$ cat src/rtl/kb_cmd_sequencer.sv
// Keyboard command sequencer: pops make codes from the receive FIFO, runs the stopwatch
// run/direction state and the BCD preset-entry mode. KB_ENTRY_TIMEOUT_EN adds an idle auto-abort in ENTRY.
module kb_cmd_sequencer #(
    parameter int unsigned TIMEOUT_CYC = 250_000_000,
    parameter int unsigned TW          = 28
) (
    input  logic        clk,
    input  logic        rst,
    input  logic        fifo_empty,
    input  logic [8:0]  rd_data,
    output logic        rd_fifo,
    output logic        up,
    output logic        go,
    output logic        clr,
    output logic        load,
    output logic [23:0] load_val,
    output logic        entry_mode,
    output logic [23:0] entry_buf,
    output logic [2:0]  entry_cnt
);

    typedef enum logic {IDLE, ENTRY} state_t;

    state_t      state, state_nxt;
    logic        rd_fifo_nxt, up_nxt, go_nxt, clr_nxt, load_nxt;
    logic [23:0] load_val_nxt, entry_buf_nxt;
    logic [2:0]  entry_cnt_nxt;

    logic        pop;
    logic [7:0]  code;
    logic        shifted;
    logic        is_digit;
    logic [3:0]  digit;
    logic        timeout;

    if (64'(TIMEOUT_CYC) >= (64'd1 << TW)) begin : g_tw_check
        $error("TW too narrow for TIMEOUT_CYC");
    end

    // Sampling only while rd_fifo is low paces consumption to one code per two cycles.
    assign pop     = !fifo_empty && !rd_fifo;
    assign code    = rd_data[7:0];
    assign shifted = rd_data[8];

    always_comb begin
        is_digit = 1'b1;
        digit    = 4'd0;
        case (code)
            8'h45: digit = 4'd0;
            8'h16: digit = 4'd1;
            8'h1E: digit = 4'd2;
            8'h26: digit = 4'd3;
            8'h25: digit = 4'd4;
            8'h2E: digit = 4'd5;
            8'h36: digit = 4'd6;
            8'h3D: digit = 4'd7;
            8'h3E: digit = 4'd8;
            8'h46: digit = 4'd9;
            default: is_digit = 1'b0;
        endcase
    end

`ifdef KB_ENTRY_TIMEOUT_EN
    logic [TW-1:0] to_cnt;

    assign timeout = (state == ENTRY) && !rd_fifo && (to_cnt == TW'(TIMEOUT_CYC - 1));

    always_ff @(posedge clk) begin
        if (rst || state != ENTRY || rd_fifo || timeout)
            to_cnt <= '0;
        else
            to_cnt <= to_cnt + 1'b1;
    end
`else
    assign timeout = 1'b0;
`endif

    always_comb begin
        state_nxt     = state;
        rd_fifo_nxt   = pop;
        up_nxt        = up;
        go_nxt        = go;
        clr_nxt       = 1'b0;
        load_nxt      = 1'b0;
        load_val_nxt  = load_val;
        entry_buf_nxt = entry_buf;
        entry_cnt_nxt = entry_cnt;

        // Decoding on the sampling edge makes effects visible alongside the rd_fifo pulse.
        if (pop) begin
            unique case (state)
                IDLE: begin
                    case (code)
                        8'h21: begin clr_nxt = 1'b1; up_nxt = 1'b1; end
                        8'h34: go_nxt = 1'b1;
                        8'h4D: go_nxt = 1'b0;
                        8'h3C: up_nxt = !up;
                        8'h4B: begin
                            go_nxt        = 1'b0;
                            entry_buf_nxt = '0;
                            entry_cnt_nxt = '0;
                            state_nxt     = ENTRY;
                        end
                        default: ;
                    endcase
                end
                ENTRY: begin
                    if (is_digit) begin
                        if (!shifted && entry_cnt < 3'd6) begin
                            entry_buf_nxt = {entry_buf[19:0], digit};
                            entry_cnt_nxt = entry_cnt + 3'd1;
                        end
                    end else begin
                        case (code)
                            8'h66: if (entry_cnt != 3'd0) begin
                                entry_buf_nxt = {4'h0, entry_buf[23:4]};
                                entry_cnt_nxt = entry_cnt - 3'd1;
                            end
                            8'h5A: begin
                                load_val_nxt = entry_buf;
                                load_nxt     = 1'b1;
                                state_nxt    = IDLE;
                            end
                            8'h76: state_nxt = IDLE;
                            default: ;
                        endcase
                    end
                end
            endcase
        end else if (timeout) begin
            state_nxt = IDLE;
        end
    end

    always_ff @(posedge clk) begin
        if (rst) begin
            state      <= IDLE;
            rd_fifo    <= 1'b0;
            up         <= 1'b1;
            go         <= 1'b0;
            clr        <= 1'b0;
            load       <= 1'b0;
            load_val   <= '0;
            entry_mode <= 1'b0;
            entry_buf  <= '0;
            entry_cnt  <= '0;
        end else begin
            state      <= state_nxt;
            rd_fifo    <= rd_fifo_nxt;
            up         <= up_nxt;
            go         <= go_nxt;
            clr        <= clr_nxt;
            load       <= load_nxt;
            load_val   <= load_val_nxt;
            entry_mode <= (state_nxt == ENTRY);
            entry_buf  <= entry_buf_nxt;
            entry_cnt  <= entry_cnt_nxt;
        end
    end

endmodule

$ cat config.mk
export PLATFORM = asap7
export DESIGN_NAME = kb_cmd_sequencer
export DESIGN_NICKNAME = d
export VERILOG_FILES = /design/src/rtl/kb_cmd_sequencer.sv
export SDC_FILE = /design/constraint.sdc
export NUM_CORES = 1
export LEC_CHECK = 0
export BUFFER_PORTS_ARGS = -buffer_cell BUFx2_ASAP7_75t_R
export CORE_UTILIZATION = 60
export CORNER = BC
export DETAILED_ROUTE_END_ITERATION = 10
export GPL_TIMING_DRIVEN = 0
export PLACE_DENSITY = 0.95
export SLEW_MARGIN = 0
export SYNTH_ARGS = -nofsm -noshare
export SYNTH_HDL_FRONTEND = slang
export SYNTH_SLANG_ARGS = --single-unit
$ cat constraint.sdc
# times in ps, capacitances in fF
create_clock -name clk -period 503 [get_ports clk]
set_input_delay 50.3 -clock clk [delete_from_list [all_inputs] [get_ports clk]]
set_output_delay 50.3 -clock clk [all_outputs]
set_load 2 [all_outputs]
==> metrics.md, run 1 <==
| Metric | Value |
|---|---|
| Detailed Routing Iterations Pass 1 | 4 |
| # resized after CTS | 0 |
| Via density | 7.18 |
| Final setup margin | 271 ps |
| Slew at the pin closest to its max-slew limit | 47.2 ps |
| Max Clk Rate | 4300 MHz |
| CP Capture Type | flip-flop |
| YS warnings | 1 |
| Row cnt | 31 |
| Placed Cells | 493 |
| Core Box Area | 71.9 um2 |
| Layout area overhead | 18.0% |
| Die area | 113 um2 |
| IO Port Bufs | 62 |
| RD Place Congestion | 0.574 |
| TritonCTS Buffers | 9 |
| Ys flop type | DFFHQNx1 |
| Final cell count without fillers | 509 |
| Hold Crit Depth | 3 |
| Worst EP required | 535 ps |
| RR Endpoint | load_val[18] |
| Max FO, Critical Path | 10 |
| Setup bufs post-CTS | 0 |
| Root Driver | BUFx2 |
| Worst Path Arrival | 265 ps |
| Number of global-route vias before repair | 3363 |
| Cell Area, Synth | 44.8 um2 |
| PD cells | 6380 nW/um2 |
| H-tree levels | 3 |
| Hold Startpoint | fifo_empty |
| Maxcap violations | 0 |
| Post-route setup TNS | 0 ps |
| Period utilization | 0.462 |
| Cells after Synth | 369 |
| CTS Sinks | 57 |
| CTS Hold Bufs | 0 |
| R2r startpoint | rd_fifo |
| Startpoint Class | input port |
| # IOs | 69 |
| Hold Crit Class | input port to flip-flop |
| Asr flop ratio synth | 0 |
| FF-to-FF path depth | 7 |
| Drt drc | 0 |
| Syn_nets | 381 |
| Share of layout cells above drive strength 1 | 0.385 |
| Synthesis-stage register bit count | 57 |
| RSZ-0062 raised after global routing | no |
| Final core occ | 0.736 |
| Vias | 3653 |
| GRT overflow | 0 |
| Hold path endpoint | rd_fifo |
| Min Tclk post-route | 232 ps |
| Clk buf depth | 2 |
| GRT Total Usage | 0.107 |
| Status | finished clean |
| Leakage | 35.7 nW |
| # diodes | 0 |
| Die width | 10.6 um |
| Starting Density | 0.624 |
| NumNets Final | 454 |
| Final Hold Vio Count | 0 |
| CTS tree | done |
| Max Slew Vio Count | 0 |
| Worst VDD drop | 1.99 mV |
| Flop-to-flop setup slack | 281 ps |
| Worst-skew pair later-pin latency | 45 ps |
| Syn_area_per_cell | 0.121 um2 |
| Crit path kind | input port to flip-flop |
| Setup violators final | 0 |
| Total wire length | 952 um |
| Post-DRT Antenna Nets | 0 |
| Clock Skews | 3.55 ps |
| Max-Slew Margin vs Limit | 0.852 |
| Largest net degree at the start of global routing | 11 |
| Starting DRT DRC Count | 95 |
| Worst-path clk slew | 23 ps |
| Synth unique cells | 37 |
| Seq/Total Area, Yosys | 0.371 |
| Pre-CTS setup slack | 227 ps |
| Final HPWL DP | 753 um |
| Die height | 10.6 um |
| DR WL/cell | 1.87 um |
| First-pass GRT wire length | 1550 um |
## flip-flops by register name, indices dropped and copies added, names as in the netlist
signal	count
entry_cnt	3
load_val	24
state	1
up	1
entry_buf	24
load	1
clr	1
go	1
rd_fifo	1
## worst max path at each step
stage,startpoint,end,slack (ps),cells past startpoint
2_1_floorplan,rd_data[2],entry_buf[6],252,10
3_3_place_gp,rd_data[0],entry_buf[13],229,10
6_report,rd_data[0],entry_buf[13],271,10
3_5_place_dp,rd_data[0],entry_buf[9],227,10
5_1_grt,rd_data[0],entry_buf[11],267,10
4_1_cts,rd_data[0],entry_buf[13],273,10
## worst max-delay path, stage by stage
cell     delay, ps
BUFx2           13
BUFx3           19
OR4x1           34
OR5x1           37
OAI21x1         13
AOI21x1         16
OR4x1           31
BUFx6f          18
BUFx12f         17
OAI22x1         11
## per-stage QoR
step	hold slack (ps)	instance area, um2	power, mW
final	23.3	52.9	0.337
after global routing	21.8	52.9	0.344
after CTS	23.1	52.9	0.337
after detailed placement	38.4	51.1	0.202
after global placement	37.7	51.1	0.202
after floorplan	36.8	44.8	0.198
## cell usage in the layout, fill, tap and decap left out, types with 2 or more instances in the layout
cell type,n
AO21x1,29
AOI21x1,8
BUFx4f,2
AND2x2,17
OAI21x1,4
OR3x1,36
AO221x1,3
INVx1,66
OR4x1,8
BUFx2,90
NOR2x1,8
AND3x1,12
OA21x2,6
AOI211x1,2
BUFx6f,4
BUFx3,6
AND4x1,6
OR2x2,3
OAI22x1,17
OA211x2,28
OR5x1,8
DFFHQNx1,57
INVx3,4
NAND2x1,8
## power by group
group / internal (mW) / leakage (nW) / switching, mW
sequential: 0.170 / 9.36 / 0.000275
clock: 0.0737 / 1.35 / 0.0680
combinational: 0.00981 / 25.0 / 0.0159
total: 0.253 / 35.7 / 0.0842
## final cells by class
| cell class | count | area [um2] |
|---|---|---|
| buffer | 30 | 2.80 |
| clock buffer | 13 | 1.52 |
| clock inverter | 3 | 0.219 |
| fill | 370 | 19.0 |
| inverter | 69 | 3.12 |
| multi-input combinational | 213 | 22.3 |
| sequential | 57 | 16.6 |
| tap | 62 | 1.81 |
| timing repair buffer | 62 | 4.52 |
## metal layers
layer,track usage,routed length [um],up-vias
M1,-,-,1425
M4,0.0375,132,30
M6,0,0,0
M2,0.229,323,1926
M3,0.217,465,272
M5,0.0356,30,0
M7,0,0,-
## synth_stat cells (4+ instances only)
master / n / area [um2]
NOR2x1: 8 / 0.700
NAND2x1: 8 / 0.700
OA21x2: 6 / 0.612
BUFx2: 18 / 1.31
DFFHQNx1: 57 / 16.6
AND3x1: 12 / 1.05
BUFx6f: 4 / 0.583
OA211x2: 28 / 3.27
BUFx3: 6 / 0.525
OR5x1: 8 / 0.933
OAI21x1: 4 / 0.467
OR4x1: 8 / 0.816
AND4x1: 6 / 0.612
INVx1: 66 / 2.89
AO21x1: 29 / 2.54
OR3x1: 36 / 3.15
AOI21x1: 8 / 0.933
OAI22x1: 17 / 2.48
AND2x2: 17 / 1.49
## kinds of logic after synthesis
kind of cell	Yosys count	synth area share
buf+inv	99	0.132
flops	57	0.371
simple gates	110	0.228
compound gates	101	0.262
xor+xnor	2	0.00716
No activity file was read; power rests on OpenSTA's default activity.
==> run 2: changes to the inputs <==
--- a/config.mk
+++ b/config.mk
@@ -6,11 +6,11 @@
 export NUM_CORES = 1
 export LEC_CHECK = 0
 export BUFFER_PORTS_ARGS = -buffer_cell BUFx2_ASAP7_75t_R
-export CORE_UTILIZATION = 60
+export CORE_UTILIZATION = 51
 export CORNER = BC
 export DETAILED_ROUTE_END_ITERATION = 10
 export GPL_TIMING_DRIVEN = 0
-export PLACE_DENSITY = 0.95
+export PLACE_DENSITY = 0.88
 export SLEW_MARGIN = 0
 export SYNTH_ARGS = -nofsm -noshare
 export SYNTH_HDL_FRONTEND = slang
==> constraint.sdc (replaced) <==
# times in ps, capacitances in fF
create_clock -name clk -period 200 [get_ports clk]
set_input_delay 20 -clock clk [delete_from_list [all_inputs] [get_ports clk]]
set_output_delay 20 -clock clk [all_outputs]
set_load 2 [all_outputs]
==> metrics.md, run 2 (same netlist as run 1, synthesis figures left out) <==
| Metric | Value |
|---|---|
| Hold Startpoint | rd_data[2] |
| GRT Total Usage | 0.0940 (-0.0126) |
| Min Tclk post-route | 195 ps |
| Crit path kind | flip-flop to flip-flop |
| Worst VDD drop | 7.65 mV (+290%) |
| Max Clk Rate | 5120 MHz |
| CTS tree | done |
| R2r startpoint | rd_fifo |
| Critical-path cell list | NAND2x2 > OR4x1 > OR3x1 > BUFx6f > BUFx6f > OR3x1 > OA211x2 |
| Vias | 3675 (+0.60%) |
| Share of layout cells above drive strength 1 | 0.404 (+0.0196) |
| Final HPWL DP | 762 um (+1.2%) |
| Detailed Routing Iterations Pass 1 | 6 (+2) |
| Total wire length | 974 um (+2.3%) |
| Worst Path Arrival | 240 ps (-25 ps) |
| Max Slew Vio Count | 0 (unchanged) |
| NumNets Final | 462 (+1.8%) |
| Most common cell after layout, fill and taps aside | BUFx2 |
| Largest net degree at the start of global routing | 12 (+1) |
| M3 wire len | 462 um (-0.65%) |
| Crit path max-delay family | simple AND/OR/NAND/NOR gates |
| Fill cells | 453 (+22%) |
| Starting DRT DRC Count | 64 (-33%) |
| DR WL/cell | 1.86 um (-0.43%) |
| First-pass GRT wire length | 1540 um (-0.71%) |
| GRT overflow | 0 (unchanged) |
| Starting Density | 0.523 (-0.101) |
| Worst-path cell with the longest stage delay | DFFHQNx1 |
| IO Port Bufs | 62 (unchanged) |
| Row cnt | 34 (+9.7%) |
| RSZ-0062 raised after global routing | no |
| # IOs | 69 (unchanged) |
| Via density | 7.03 (-2.1%) |
| Routed wl M4 | 138 um (+4.5%) |
| Max FO, Critical Path | 10 (unchanged) |
| Period utilization | 0.977 |
| Max-Slew Margin vs Limit | 0.856 (+0.00379) |
| Status | finished clean |
| Worst setup path startpoint | rd_fifo |
| Maxcap violations | 0 (unchanged) |
| Clock Skews | 3.89 ps (+0.342 ps) |
| FF/Latch Area | 16.6 um2 (about the same) |
| Startpoint Class | flip-flop |
| TritonCTS Buffers | 9 (unchanged) |
| Die height | 11.4 um (+6.9%) |
| Drt drc | 0 (unchanged) |
| Worst hold margin | 3.32 ps (-20.0 ps) |
| Number of global-route vias before repair | 3303 (-1.8%) |
| PD cells | 17800 nW/um2 (+180%) |
| Most frequent cells in the layout | BUFx2 (83), INVx1 (65), DFFHQNx1 (56) |
| Setup violators final | 0 (unchanged) |
| Wire length on M2 | 348 um (+7.7%) |
| # diodes | 0 (unchanged) |
| Final Hold Vio Count | 0 (unchanged) |
| Worst-skew pair later-pin latency | 45 ps (about the same) |
| Post-route setup TNS | 0 ps (unchanged) |
| Worst EP required | 245 ps (-291 ps) |
| Leakage | 39.2 nW (+9.6%) |
| Die area | 129 um2 (+14%) |
| Clk buf depth | 2 (unchanged) |
| Post-DRT Antenna Nets | 0 (unchanged) |
| Max incr delay on CP | 48 ps (+11 ps) |
| Layout area overhead | 23.9% |
| CTS Sinks | 57 (unchanged) |
| Slew at the pin closest to its max-slew limit | 46.0 ps (-1.21 ps) |
| Core Box Area | 85.8 um2 (+19%) |
| CP Buf/Inv Count | 2 (-2) |
| Die width | 11.4 um (+6.9%) |
| Biggest regs | entry_buf x24, load_val x24, entry_cnt x3 |
| RD Place Congestion | 0.579 (+0.94%) |
| Area of the multi-input gates | 22.4 um2 (+0.52%) |
| Hold Crit Class | input port to flip-flop |
| Worst-path clk slew | 25 ps (+2 ps) |
| H-tree levels | 3 (unchanged) |
| CP Capture Type | flip-flop |
| Root Driver | BUFx2 |
==> run 2: worst reg2reg max path: stages, from the launching register on <==
cell and delay, ps:
DFFHQNx1 48, NAND2x2 9, OR4x1 29, OR3x1 25, BUFx6f 19, BUFx6f 18, OR3x1 22, OA211x2 25
==> run 2: worst paths after layout <==
path / end / slack (ps) / depth (start not counted)
hold / removal: clr / 3 / 4
setup / recovery: load_val[20] / 5 / 7
setup reg to reg: load_val[20] / 5 / 7
hold reg to reg: entry_buf[6] / 39 / 1
==> run 2: layer usage <==
metal / GRT usage / share of wire
M5: 0.0301 / 0.026
M2: 0.211 / 0.36
M7: 0 / 0
M3: 0.186 / 0.47
M6: 0 / 0
M4: 0.0316 / 0.14
==> run 2: power by group <==
part | internal (mW) | leakage [nW] | total, mW | switching (mW)
registers | 0.427 | 9.41 | 0.427 | 0.000602
logic | 0.0309 | 27.5 | 0.0727 | 0.0417
clock network | 0.311 | 2.22 | 0.491 | 0.180
total | 0.768 | 39.2 | 0.991 | 0.222
==> run 2: final cells by class <==
cell class,instances,area share
Buffer,30,0.0661
Clock buffer,14,0.0417
Clock inverter,2,0.00341
Inverter,69,0.0570
Multi-Input combinational cell,213,0.403
Sequential cell,57,0.299
Tap cell,68,0.0357
Timing Repair Buffer,70,0.0934
==> run 2: timing repair <==
item	4_1_cts	5_1_grt
hold buffers	2	0
hold endpoints to repair	3	0
resized for setup	3	3
setup buffers	2	4
endpoints found under the setup margin	22	28
pin swaps	1	2
==> run 2: through the flow <==
step / cells / area, um2 / power [mW] / worst slack (ps) / util
finish: 523 / 55.5 / 0.991 / 4.55 / 0.648
global route: 523 / 55.5 / 1.01 / 0.322 / 0.648
floorplan: 369 / 45.7 / 0.504 / -12.2 / -
detailed placement: 499 / 52.2 / 0.514 / -44.2 / 0.608
global placement: 499 / 52.2 / 0.513 / -41.1 / 0.608
CTS: 519 / 55.1 / 0.991 / 1.40 / 0.643
==> run 3: changes to the inputs <==
--- a/config.mk
+++ b/config.mk
@@ -6,6 +6,7 @@
 export NUM_CORES = 1
 export LEC_CHECK = 0
 export BUFFER_PORTS_ARGS = -buffer_cell BUFx2_ASAP7_75t_R
+export CORE_ASPECT_RATIO = 1.2
 export CORE_UTILIZATION = 51
 export CORNER = BC
 export DETAILED_ROUTE_END_ITERATION = 10
==> metrics.md, run 3 (same netlist as run 1, synthesis figures left out) <==
| Metric | Value |
|---|---|
| Die area | 130 um2 (+0.11%) |
| Final HPWL DP | 753 um (-1.2%) |
| Crit path kind | flip-flop to flip-flop |
| Startpoint Class | flip-flop |
| Slew at the pin closest to its max-slew limit | 45.8 ps (-0.179 ps) |
| Core Box Area | 84.7 um2 (-1.2%) |
| GRT busiest layer | M2 |
| TritonCTS Buffers | 9 (unchanged) |
| GR Util M4 | 0.0279 (-0.00370) |
| GRT Total Usage | 0.0924 (-0.00165) |
| Total wire length | 951 um (-2.4%) |
| Final Hold Vio Count | 0 (unchanged) |
| Max-Slew Margin vs Limit | 0.857 (about the same) |
| Sequential cell fraction of total power | 0.524 (+0.093) |
| Maxcap violations | 0 (unchanged) |
| GRT overflow | 0 (unchanged) |
| M2 Resource Use GR | 0.200 (-0.0110) |
| M3 Usage GRT | 0.188 (+0.00202) |
| RD Place Congestion | 0.590 (+1.9%) |
| Hold Crit Class | input port to flip-flop |
| Biggest regs | entry_buf x24, load_val x24, entry_cnt x3 |
| Starting DRT DRC Count | 97 (+52%) |
| # IOs | 69 (unchanged) |
| Switching Fraction | 0.244 (+0.0198) |
| IO Port Bufs | 62 (unchanged) |
| Period utilization | 0.979 (+0.00217) |
| Min Tclk post-route | 196 ps (+0.435 ps) |
| Worst-skew pair later-pin latency | 44 ps (about the same) |
| Logic pwr share | 0.088 (+0.015) |
| PD cells | 15000 nW/um2 (-16%) |
| Worst EP required | 244 ps (about the same) |
| Worst-path clk slew | 21 ps (-4 ps) |
| Die width | 10.6 um (-7.2%) |
| Worst setup path startpoint | rd_fifo |
| Detailed Routing Iterations Pass 1 | 4 (-2) |
| # diodes | 0 (unchanged) |
| Placed cell areas | 52.3 um2 (+0.34%) |
| Pint | 617 uW (-20%) |
| Psw | 199 uW (-10%) |
| Clk buf depth | 2 (unchanged) |
| End point of the critical path | load_val[20] |
| Starting Density | 0.529 (+0.00657) |
| First-pass GRT wire length | 1550 um (+0.72%) |
| Final setup margin | 4.11 ps (-0.435 ps) |
| NumNets Final | 459 (-0.65%) |
| CTS tree | done |
| Vias | 3613 (-1.7%) |
| CP Capture Type | flip-flop |
| Post-route setup TNS | 0 ps (unchanged) |
| RR Endpoint | load_val[20] |
| Clock Skews | 3.12 ps (-0.772 ps) |
| Number of global-route vias before repair | 3309 (+0.18%) |
| Setup violators final | 0 (unchanged) |
| Root Driver | BUFx2 |
| CTS Sinks | 57 (unchanged) |
| Max FO, Critical Path | 10 (unchanged) |
| DR WL/cell | 1.81 um (-2.7%) |
| Worst VDD drop | 4.75 mV (-38%) |
| Worst Path Arrival | 239 ps (about the same) |
| Via density | 6.88 (-2.1%) |
| Post-DRT Antenna Nets | 0 (unchanged) |
| FF/Latch Area | 16.6 um2 (about the same) |
| Share of layout cells above drive strength 1 | 0.397 (-0.00750) |
| Post-route cell area | 54.4 um2 (-2.0%) |
| Clock share of power | 0.388 (-0.107) |
| H-tree levels | 3 (unchanged) |
| R2r startpoint | rd_fifo |
| Drt drc | 0 (unchanged) |
| Leakage | 37.4 nW (-4.4%) |
| Fill cells | 446 (-1.5%) |
| Final core occ | 0.642 (-0.00529) |
| Area of the multi-input gates | 22.4 um2 (unchanged) |
| Max Clk Rate | 5110 MHz (-0.22%) |
| FF-to-FF path depth | 7 (unchanged) |
| Layout area overhead | 21.4% |
| Max Slew Vio Count | 0 (unchanged) |
| Flop-to-flop setup slack | 4 ps (about the same) |
| Most common cell after layout, fill and taps aside | BUFx2 |
| Status | finished clean |
| RSZ-0062 raised after global routing | no |
| Largest net degree at the start of global routing | 11 (-1) |
| Most frequent cells in the layout | BUFx2 (84), INVx1 (65), DFFHQNx1 (57) |
| Die height | 12.3 um (+7.9%) |
| Pre-CTS setup slack | -42.8 ps (+1.31 ps) |
| Row cnt | 37 (+8.8%) |
run 3: critical path, stage by stage, from the launching register on:
cell      delay [ps]
DFFHQNx1          47
NAND2x2            9
OR4x1             29
OR3x1             25
BUFx6f            18
BUFx6f            17
OR3x1             21
OA211x2           26
run 3: through the flow:
step / hold WS (ps) / cells / power [mW]
finish: 4.34 / 525 / 0.816
global route: 3.77 / 525 / 0.835
CTS: 4.12 / 524 / 0.817
detailed placement: 38.7 / 505 / 0.514
global placement: 37.6 / 505 / 0.513
floorplan: 28.1 / 369 / 0.504
run 3: what timing repair did:
item,4_1_cts,5_1_grt
endpoints found under the hold margin,3,0
setup buffers,2,1
pin swaps,1,0
hold buffers,2,0
setup endpoints to repair,20,10
gates resized for setup,4,0
run 3: area by class of cell:
type,count,share of cell area
buffer,30,0.0670
clock buffer,14,0.0263
clock inverter,1,0.00134
inverter,69,0.0581
multi-input combinational,213,0.412
sequential,57,0.305
tap,74,0.0397
timing repair buffer,67,0.0906
run 3: worst min path at each step:
stage / start / end / slack [ps] / depth (start not counted)
floorplan: fifo_empty / rd_fifo / 28 / 2
detailed placement: entry_buf[6] / entry_buf[6] / 39 / 1
global route: rd_data[2] / clr / 4 / 4
CTS: rd_data[2] / clr / 4 / 4
finish: rd_data[2] / clr / 4 / 4
global placement: entry_buf[6] / entry_buf[6] / 38 / 1
run 3: layer usage:
| layer | up-vias | part of all wire | routed length [um] |
|---|---|---|---|
| M1 | 1434 | - | - |
| M2 | 1891 | 0.35 | 334 |
| M3 | 251 | 0.50 | 475 |
| M4 | 37 | 0.11 | 108 |
| M5 | 0 | 0.034 | 32 |
| M6 | 0 | 0 | 0 |
| M7 | - | 0 | 0 |
run 3: power by group through the flow:
stage,combinational (mW),clock [mW],sequential (mW)
floorplan,0.0587,0,0.445
global placement,0.0683,0,0.445
detailed placement,0.0689,0,0.445
CTS,0.0714,0.318,0.428
global route,0.0744,0.333,0.427
finish,0.0721,0.316,0.427
